`src/rtl/clk_div_ctrl.sv`:
```
// Programmable clock divider: 50%-duty clk_out with glitch-free start/stop and
// period-aligned divisor updates. Define PERIOD_MEAS_EN to build the probe period meter.
module clk_div_ctrl #(
    parameter int CNT_W        = 16,
    parameter int DEFAULT_HALF = 10
) (
    input  logic             clk,
    input  logic             rst,
    input  logic             start,
    input  logic             stop,
    input  logic             load,
    input  logic [CNT_W-1:0] half_period_in,
    output logic             load_ack,
    output logic             cfg_err,
    output logic             clk_out,
    output logic             rise_pulse,
    output logic             busy,
    input  logic             probe,
    output logic             meas_valid,
    output logic [CNT_W:0]   meas_cycles
);

    typedef enum logic [1:0] {IDLE, RUN, STOPPING} state_t;

    state_t           state_reg, state_next;
    logic [CNT_W-1:0] cnt_reg, cnt_next;
    logic [CNT_W-1:0] half_reg, half_next;
    logic [CNT_W-1:0] pend_reg, pend_next;
    logic             pend_valid_reg, pend_valid_next;
    logic             applied_reg, applied_next;
    logic             clk_out_next, rise_next, cfg_err_next;
    logic             load_ok, terminal;

    assign load_ok  = load && (half_period_in != '0);
    assign terminal = (cnt_reg == half_reg - CNT_W'(1));
    assign busy     = (state_reg != IDLE);

    always_comb begin
        state_next      = state_reg;
        cnt_next        = cnt_reg;
        half_next       = half_reg;
        pend_next       = pend_reg;
        pend_valid_next = pend_valid_reg;
        applied_next    = 1'b0;
        clk_out_next    = clk_out;
        rise_next       = 1'b0;
        cfg_err_next    = cfg_err;

        if (load) begin
            cfg_err_next = !load_ok;
        end

        case (state_reg)
            IDLE: begin
                clk_out_next = 1'b0;
                cnt_next     = '0;
                // Nothing is toggling, so a new divisor can take effect right away.
                if (load_ok) begin
                    half_next       = half_period_in;
                    pend_valid_next = 1'b0;
                    applied_next    = 1'b1;
                end else if (pend_valid_reg) begin
                    half_next       = pend_reg;
                    pend_valid_next = 1'b0;
                    applied_next    = 1'b1;
                end
                if (start && !stop) begin
                    state_next = RUN;
                end
            end
            RUN, STOPPING: begin
                if (state_reg == STOPPING && !clk_out) begin
                    state_next = IDLE;
                    cnt_next   = '0;
                end else begin
                    if (terminal) begin
                        cnt_next     = '0;
                        clk_out_next = !clk_out;
                        rise_next    = !clk_out;
                        // Falling toggle closes a full period: swap in the staged divisor.
                        if (clk_out) begin
                            if (pend_valid_reg) begin
                                half_next       = pend_reg;
                                pend_valid_next = 1'b0;
                                applied_next    = 1'b1;
                            end
                            if (state_reg == STOPPING) begin
                                state_next = IDLE;
                            end
                        end
                    end else begin
                        cnt_next = cnt_reg + CNT_W'(1);
                    end
                    if (state_reg == RUN && stop) begin
                        state_next = STOPPING;
                    end
                end
                // Staged after any apply above, so a load on the apply edge waits a period.
                if (load_ok) begin
                    pend_next       = half_period_in;
                    pend_valid_next = 1'b1;
                end
            end
            default: begin
                state_next = IDLE;
            end
        endcase
    end

    always_ff @(posedge clk or negedge rst) begin
        if (!rst) begin
            state_reg      <= IDLE;
            cnt_reg        <= '0;
            half_reg       <= CNT_W'(DEFAULT_HALF);
            pend_reg       <= '0;
            pend_valid_reg <= 1'b0;
            applied_reg    <= 1'b0;
            load_ack       <= 1'b0;
            cfg_err        <= 1'b0;
            clk_out        <= 1'b0;
            rise_pulse     <= 1'b0;
        end else begin
            state_reg      <= state_next;
            cnt_reg        <= cnt_next;
            half_reg       <= half_next;
            pend_reg       <= pend_next;
            pend_valid_reg <= pend_valid_next;
            applied_reg    <= applied_next;
            load_ack       <= applied_reg;
            cfg_err        <= cfg_err_next;
            clk_out        <= clk_out_next;
            rise_pulse     <= rise_next;
        end
    end

`ifdef PERIOD_MEAS_EN
    logic [2:0]     probe_sync_reg;
    logic           seen_edge_reg;
    logic [CNT_W:0] meas_cnt_reg;
    logic           probe_rise;

    // Bits [1:0] are the synchroniser; bit 2 is the previous sample for edge detect.
    assign probe_rise = probe_sync_reg[1] && !probe_sync_reg[2];

    always_ff @(posedge clk or negedge rst) begin
        if (!rst) begin
            probe_sync_reg <= '0;
            seen_edge_reg  <= 1'b0;
            meas_cnt_reg   <= '0;
            meas_valid     <= 1'b0;
            meas_cycles    <= '0;
        end else begin
            probe_sync_reg <= {probe_sync_reg[1:0], probe};
            meas_valid     <= 1'b0;
            if (probe_rise) begin
                seen_edge_reg <= 1'b1;
                meas_cnt_reg  <= (CNT_W+1)'(1);
                if (seen_edge_reg) begin
                    meas_cycles <= meas_cnt_reg;
                    meas_valid  <= 1'b1;
                end
            end else if (meas_cnt_reg != '1) begin
                meas_cnt_reg <= meas_cnt_reg + (CNT_W+1)'(1);
            end
        end
    end
`else
    logic probe_unused;
    assign probe_unused = probe;
    assign meas_valid   = 1'b0;
    assign meas_cycles  = '0;
`endif

endmodule

```
`config.mk`:
```
export PLATFORM = ihp-sg13g2
export DESIGN_NAME = clk_div_ctrl
export DESIGN_NICKNAME = d
export VERILOG_FILES = /design/src/rtl/clk_div_ctrl.sv
export SDC_FILE = /design/constraint.sdc
export NUM_CORES = 1
export LEC_CHECK = 0
export BUFFER_PORTS_ARGS = -buffer_cell sg13g2_buf_1
export CORE_UTILIZATION = 35
export DETAILED_ROUTE_END_ITERATION = 7
export GPL_ROUTABILITY_DRIVEN = 1
export SETUP_SLACK_MARGIN = 0.4
export SLEW_MARGIN = 25
export SYNTH_ARGS = -nofsm -noshare
export SYNTH_HDL_FRONTEND = slang
export SYNTH_SLANG_ARGS = --single-unit
```
`constraint.sdc`:
```
create_clock -name clk -period 3.5 [get_ports clk]
set_clock_uncertainty 0.1 [all_clocks]
set_input_delay 0.175 -clock clk [delete_from_list [all_inputs] [get_ports clk]]
set_output_delay 0.175 -clock clk [all_outputs]
set_load 0.01 [all_outputs]
```
==> impl_metrics.toml, run 1 <==
[synthesis]
synth_seq_cells = 56
syn-cell-area_mm2 = 0.007063
synth-xor-area-share_pct = 4.932
seq_area_frac_synth_pct = 38.84
synth.mux.area_fraction_pct = 7.963
netlist-cell-type-count = 35
synth_top_area_share_pct = 38.84
synthCells = 467
yosys.area_share.simple_pct = 32.65
synth_area_per_cell_um2 = 15.13
synth_flop_cell = "dfrbpq_1"
ys.warnings.count = 1
synth-compound-area-share_pct = 8.243
yosysTopAreaCell = "dfrbpq_1"
synth_comb_area_leader = "simple AND/OR/NAND/NOR gates"
yosys-top-cells-area = "dfrbpq_1 39%, mux2_1 8.0%, a21oi_1 4.2%"

[critical_path]
cp_num_buf_inv = 2
cp_common_cell = "buf_1"
r2r_slack_ps = 1230
path_max_fanout = 8
cp-start-kind = "flip-flop"
cp.arrival_ps = 2220
setup.worst_path.end_class = "flip-flop"
cpPeakStageDelay_ps = 330
slowest_stage = "nor3_1"
required_ps = 3450
crit_chain = "nor2b_2 -> and3_1 -> a22oi_1 -> nor3_1 -> or4_1 -> nor4_2 -> buf_1 -> buf_1 -> nor4_1 -> nor3_2"
setup.worst_path.class = "flip-flop to flip-flop"
crit_family = "simple AND/OR/NAND/NOR gates"

[floorplan]
taps = 0
initial_core_util_pct = 35.67
die_w_um = 177.1
die_h_um = 177.1
ioPinCount = 45
core_mm2 = 0.01980
design.die.area_mm2 = 0.03135
rows = 37

[placed_design]
place_inst = 492
io_buffer_count = 25
gp_congestion = 0.4959
hpwl_mm = 9.608

[routing]
ant_nets = 0
firstDrtPassIters = 4
drtIter0Drc = 187
viasPerCell = 6.349
drc = 0
finalWirelength_mm = 11.98
post_drt_wl_per_cell_um = 23.91
vias = 3181

[sta]
fanout_violations = 0
setup_viol = 0
post-route-period-util_pct = 64.94
fmax_ghz = 0.4400
min_period_ps = 2273
max-slew-margin-rel_pct = 85.37
timing.setup.tns_ps = 0
tightest_slew_ps = 366.9
hold_viol_final = 0
rsz0062_at_grt = "false"
drv_slew = 0

[finish]
fillers = 1288
syn_to_final_growth_pct = 4.238
antenna_cells = 0
nets = 525
instances_no_fill = 501
drive_gt1_share_pct = 5.988
multi_input_area_mm2 = 0.003799
register_area_mm2 = 0.002743
finish.utilization_pct = 37.18

[grt]
grt_antenna_before_repair = 0
gr-total-overflow = 0
grt_pass1_vias = 3347
grt_pass1_wl_mm = 20.22
grt_usage_pct = 5.478
grt_max_degree = 9

[clock_tree]
cts_buffer_depth = 2
cts_tree = "built"
cts_sinks = 56
ctsHtreeMaxLevel = 3
post_cts_resized = 0
numCtsBuffers = 9
cts-root-buf = "buf_8"
insertion_delay_ps = 180
clk_pin_slew_ps = 30
cts_setup_buffers = 0
cts_hold_buffers = 0

[hold_path]
hp-class = "input port to flip-flop"

[job]
cap_violations = 0

[power]
switchingPower_uw = 429.8
pwr-share-comb_pct = 22.2
powerDensity_mw_per_mm2 = 253.2
p_clk_share_pct = 18.5
leakagePower_uw = 0.8036
p_sw_share_pct = 23.06
p_seq_share_pct = 59.3
p_int_uw = 1433
ir_worst_vdd_uv = 2714

[run_status]
status = "finished, final reports clean"
-- layer usage --
layer / vias up / wire length (um) / global-route usage, %
Metal1: 1685 / - / -
Metal2: 1428 / 6550 / 14.20
Metal3: 64 / 5119 / 8.348
Metal4: 4 / 268 / 0
Metal5: - / 43 / 0
-- cells in the mapped netlist (12+ instances only) --
library cell	instances
dfrbpq_1	56
a21oi_1	33
nand2b_1	20
nor4_1	21
and2_1	26
o21ai_1	12
or2_1	33
nand3_1	13
nor3_1	15
nand2_1	26
nor2_1	30
buf_1	39
xor2_1	13
mux2_1	31
-- layout by cell type, fill, tap and decap left out --
cell type,n
or2_1,33
a21oi_1,33
inv_1,9
xor2_1,13
nor4_1,21
xnor2_1,11
nand4_1,7
nor2b_1,7
a221oi_1,3
nand2b_1,20
or2_2,2
and4_1,3
o21ai_1,12
buf_1,59
nor3_2,11
nand3_1,13
a21o_1,6
or4_1,3
nand2_1,26
nor3_1,15
nor4_2,3
and2_1,26
buf_8,9
nor2b_2,1
mux2_1,31
nand2_2,2
or3_1,4
nand3b_1,4
nor2_1,30
dfrbpq_1,56
or4_2,2
and3_1,3
tielo,18
a22oi_1,5
-- logic make-up (layout without fill, tap and decap cells) --
kind of cell	count (synthesis)	count (layout)
AOI/OAI and AO/OA	59	59
muxes	31	31
buffers and inverters	60	77
xor gates and xnor gates	24	24
DFF	56	56
and+or+nand+nor	236	236
other	1	18
-- area by class of cell --
class	count	area share, %
multi-input cells	350	51.60
flip-flops and latches	56	37.26
repair buffers	59	5.816
clock buffers	9	2.883
tie cells	18	1.774
inverters	9	0.6654
-- power by group through the flow --
| stage | Clock [uW] | Sequential (uW) | Combinational, uW |
|---|---|---|---|
| floorplan | 0 | 1090 | 355 |
| global placement | 0 | 1110 | 402 |
| detailed placement | 0 | 1110 | 410 |
| CTS | 357 | 1110 | 413 |
| global route | 379 | 1120 | 465 |
| finish | 345 | 1110 | 414 |
-- per-stage QoR --
stage	cell area (um2)	worst slack, ps	hold slack (ps)	power [uW]
after detailed placement	7151	1247	84.22	1525
after floorplan	7187	1734	83.58	1441
final	7363	1227	37.84	1864
after global placement	7151	1241	84.39	1510
after CTS	7363	1240	28.41	1876
after global routing	7363	1014	35.87	1964
-- path summary, 6_finish.rpt --
check | start | to | depth (start not counted)
min in group asynchronous | rst | pend_reg[13] | 1
max in group asynchronous | rst | cnt_reg[1] | 5
min | stop | state_reg[0] | 2
max | half_reg[1] | half_reg[8] | 10
min reg2reg | applied_reg | load_ack | 0
max reg2reg | half_reg[1] | half_reg[8] | 10
(Power assumes the default switching activity.)
==> inputs of run 2 (changes only) <==
==> constraint.sdc (replaced) <==
create_clock -name clk -period 2.2 [get_ports clk]
set_clock_uncertainty 0.1 [all_clocks]
set_input_delay 0.11 -clock clk [delete_from_list [all_inputs] [get_ports clk]]
set_output_delay 0.11 -clock clk [all_outputs]
set_load 0.01 [all_outputs]
==> impl_metrics.toml, run 2 (synthesis results as in run 1) <==
[floorplan]
rows = 37
initial_core_util_pct = 35.67
design.die.area_mm2 = 0.03135
taps = 0
ioPinCount = 45
core_mm2 = 0.01980
die_h_um = 177.1
die_w_um = 177.1

[sta]
fmax_ghz = 0.5406
max-slew-margin-rel_pct = 87.47
rsz0062_at_grt = "true"
fanout_violations = 0
timing.setup.tns_ps = 0
min_period_ps = 1850
post-route-period-util_pct = 84.08
hold_viol_final = 0
setup_viol = 0
fin_ws_ps = 350.3
drv_slew = 0
tightest_slew_ps = 314.1

[critical_path]
r2r_end = "cnt_reg[8]"
path_max_fanout = 8
endpoint = "cnt_reg[8]"
r2r_slack_ps = 350
cp.arrival_ps = 1810
cp-startpoint = "half_reg[1]"
r2r_start = "half_reg[1]"
cp-start-kind = "flip-flop"
setup.worst_path.end_class = "flip-flop"
reg2reg_depth = 11
required_ps = 2160
setup.worst_path.class = "flip-flop to flip-flop"

[run_status]
status = "finished, final reports clean"

[finish]
syn_to_final_growth_pct = 15.03
drive_gt1_share_pct = 17.18
layout_commonest_cell = "buf_1"
finish.utilization_pct = 41.03
antenna_cells = 0
nets = 571
layout_common_cells = "82 x buf_1, 50 x dfrbpq_1, 33 x or2_1, 31 x mux2_1, 28 x a21oi_1"

[clock_tree]
ctsHtreeMaxLevel = 3
cts_tree = "built"
numCtsBuffers = 9
cts_buffer_depth = 2
cts-root-buf = "buf_8"
cts_sinks = 56
clk_pin_slew_ps = 30
insertion_delay_ps = 180

[routing]
dr_wl_metal3_mm = 5.214
drtIter0Drc = 193
ant_nets = 0
routed-wl-metal4_um = 365
vias = 3424
drc = 0
firstDrtPassIters = 4
post_drt_wl_per_cell_um = 24.09
viasPerCell = 6.260
wirelength_metal2_mm = 7.592
finalWirelength_mm = 13.18

[grt]
grt_max_degree = 9
gr-total-overflow = 0
grt_pass1_vias = 3461
grt_antenna_before_repair = 0
grt_usage_pct = 5.877
grt_pass1_wl_mm = 21.55

[power]
leakagePower_uw = 0.7703
powerDensity_mw_per_mm2 = 379.2
ir_worst_vdd_uv = 3648

[job]
cap_violations = 0

[placed_design]
post-place-ws_ps = 128.8
gp_congestion = 0.4948
io_buffer_count = 25
hpwl_mm = 9.810

[hold_path]
hp-class = "input port to flip-flop"
-- run 2: changes by cell type in the layout (fill, tap and decap cells not counted), moves of 11 or more --
cell | previous run | this run
buf_2 | 0 | 11
buf_1 | 59 | 82
nor2_2 | 0 | 13
nor4_1 | 21 | 7
nor4_2 | 3 | 17
nor2_1 | 30 | 17
-- run 2: timing repair --
action	CTS	global route
cloned	0	0
resized for setup	45	18
hold buffers	2	0
setup buffers	31	7
pin swaps	36	14
endpoints found under the setup margin	33	33
hold endpoints to repair	2	0
-- run 2: worst min path at each step --
| stage | slack (ps) | cells past startpoint | start | end |
|---|---|---|---|---|
| floorplan | 70 | 1 | stop | state_reg[0] |
| global placement | 80 | 0 | applied_reg | load_ack |
| detailed placement | 80 | 0 | applied_reg | load_ack |
| CTS | 10 | 3 | load | cfg_err |
| global route | 10 | 3 | load | cfg_err |
| finish | 30 | 3 | load | cfg_err |
-- run 2: layer usage --
layer	up-vias	share of wire, %	track usage (%)
Metal2	1563	58	16.04
Metal4	2	2.8	0
Metal1	1783	-	-
Metal3	76	40	8.337
Metal5	-	0.038	0
-- run 2: layout make-up --
class	instances	area [um2]
Fill cell	1218	11680
Timing Repair Buffer	105	927.2
Sequential cell	56	2754
Tie cell	18	130.6
Clock buffer	9	212.3
Multi-Input combinational cell	350	4052
Inverter	9	48.99
-- run 2: worst max-delay path: stages (launching register included) --
cell	delay (ps)
dfrbpq_2	180
nor2b_2	150
and3_2	200
nand4_1	170
buf_1	120
a22oi_1	80
nand3b_1	170
or4_1	210
a22oi_1	90
buf_2	130
buf_8	100
nor2_2	30
-- run 2: report_power, final --
group	switching, uW	total, uW	internal (uW)
sequential	104	1760	1660
combinational	390	779	389
clock	241	543	301
total	734	3080	2350
-- run 2: stage by stage --
step | hold slack (ps) | std cells | total power (uW) | area [um2]
6_report | 28.29 | 547 | 3081 | 8125
5_1_grt | 14.19 | 547 | 3241 | 8125
4_1_cts | 14.14 | 540 | 3068 | 7956
3_5_place_dp | 84.22 | 498 | 2438 | 7214
3_3_place_gp | 84.36 | 498 | 2415 | 7214
2_1_floorplan | 68.72 | 484 | 2293 | 7187
==> inputs of run 3 (changes only) <==
==> constraint.sdc (replaced) <==
create_clock -name clk -period 1.74 [get_ports clk]
set_clock_uncertainty 0.1 [all_clocks]
set_input_delay 0.087 -clock clk [delete_from_list [all_inputs] [get_ports clk]]
set_output_delay 0.087 -clock clk [all_outputs]
set_load 0.01 [all_outputs]
==> impl_metrics.toml, run 3 (synthesis results as in run 1) <==
[floorplan]
die_h_um = 177.1
design.die.area_mm2 = 0.03135
core_mm2 = 0.01980
die_w_um = 177.1
rows = 37
ioPinCount = 45
taps = 0
initial_core_util_pct = 35.67

[clock_tree]
ctsHtreeMaxLevel = 3
cts_sinks = 56
numCtsBuffers = 9
cts_buffer_depth = 2
cts_tree = "built"
clk_pin_slew_ps = 30
cts-root-buf = "buf_8"
insertion_delay_ps = 180

[finish]
antenna_cells = 0
layout_commonest_cell = "buf_1"
drive_gt1_share_pct = 19.31
final_area_mm2 = 0.008800
nets = 623
finish.utilization_pct = 44.43
syn_to_final_growth_pct = 24.58
layout_common_cells = "128 x buf_1, 52 x dfrbpq_1, 33 x or2_1, 31 x mux2_1, 26 x and2_1"

[critical_path]
path_max_fanout = 8
setup.worst_path.class = "flip-flop to flip-flop"
cp-startpoint = "half_reg[5]"
cp.arrival_ps = 1830
r2r_start = "half_reg[5]"
setup.worst_path.end_class = "flip-flop"
cp-start-kind = "flip-flop"
required_ps = 1690

[placed_design]
post-place-ws_ps = -105.1
io_buffer_count = 25
gp_congestion = 0.4989
hpwl_mm = 10.55
place_area_mm2 = 0.007927

[grt]
grt_max_degree = 9
gr-total-overflow = 0
grt_pass1_vias = 3594
grt_antenna_before_repair = 0
grt_pass1_wl_mm = 21.72
grt_usage_pct = 5.877

[sta]
hold_viol_final = 0
fmax_ghz = 0.5319
post-route-period-util_pct = 108.0
drv_slew = 0
max-slew-margin-rel_pct = 90.51
rsz0062_at_grt = "true"
fin_ws_ps = -139.9
min_period_ps = 1880
fanout_violations = 0
tightest_slew_ps = 238.0
setup_viol = 31

[routing]
ant_nets = 0
firstDrtPassIters = 4
viasPerCell = 5.903
post_drt_wl_per_cell_um = 22.76
vias = 3577
finalWirelength_mm = 13.79
drtIter0Drc = 174
drc = 0

[job]
cap_violations = 0

[run_status]
status = "finished with violations"
violations = "setup timing"

[power]
leakagePower_uw = 0.7369
ir_worst_vdd_uv = 6884
design_power_total_uw = 4083
powerDensity_mw_per_mm2 = 464.0

[hold_path]
hp-start = "half_period_in[6]"
hp-class = "input port to flip-flop"
[run 3: changes by cell type in the layout (fill, tap and decap cells not counted), moves of 3 or more]
cell	change
a21oi_1	-5
a21oi_2	+5
buf_1	+46
buf_2	+3
buf_8	+8
nand2_1	-3
nand2_2	+3
nor3_1	-3
nor3_2	+3
[run 3: path summary, 6_finish.rpt]
check,endpoint,slack [ps],cells past startpoint
max,half_reg[8],-140,10
min,pend_reg[6],30,2
max reg2reg,half_reg[8],-140,10
min reg2reg,load_ack,90,0
max in group asynchronous,cnt_reg[2],930,3
min in group asynchronous,pend_reg[14],160,1
[run 3: critical path, cell delays in order (launching register included)]
cell	delay, ps
dfrbpq_2	190
nor4_2	160
buf_2	120
and2_1	100
nand4_1	170
and2_1	150
or4_1	250
nor4_2	170
buf_4	190
nor4_2	70
nor3_2	90
[run 3: where the power goes]
part	total (uW)	switching, uW	internal (uW)
logic	1140	553	585
clock network	751	324	427
registers	2190	105	2090
total	4080	982	3100
[run 3: metal layers]
metal	routed length [um]	vias to the layer above	global-route usage, %
Metal2	8012	1613	15.30
Metal1	-	1894	-
Metal4	326	0	0.08668
Metal3	5452	70	8.839
Metal5	0	-	0
[run 3: timing repair]
item,in CTS,in global routing
hold buffers,3,0
setup buffers,9,10
hold endpoints to repair,3,0
gates cloned,0,0
pin swaps,8,26
setup endpoints to repair,49,50
gates resized for setup,23,36
[run 3: layout make-up]
class,instances,area [um2]
inverters,9,48.99
multi-input cells,350,4119
clock buffers,16,263.1
tie cells,18,130.6
fillers,1203,11000
repair buffers,157,1488
flip-flops and latches,56,2751
[run 3: metrics by stage]
step | setup TNS, ps | std cells | hold WS (ps)
after floorplan | 0 | 484 | 45.72
after global placement | -421.9 | 568 | 85.41
after detailed placement | -1492 | 568 | 86.76
after CTS | -1496 | 596 | 15.34
after global routing | -5443 | 606 | 24.43
final | -2819 | 606 | 31.91
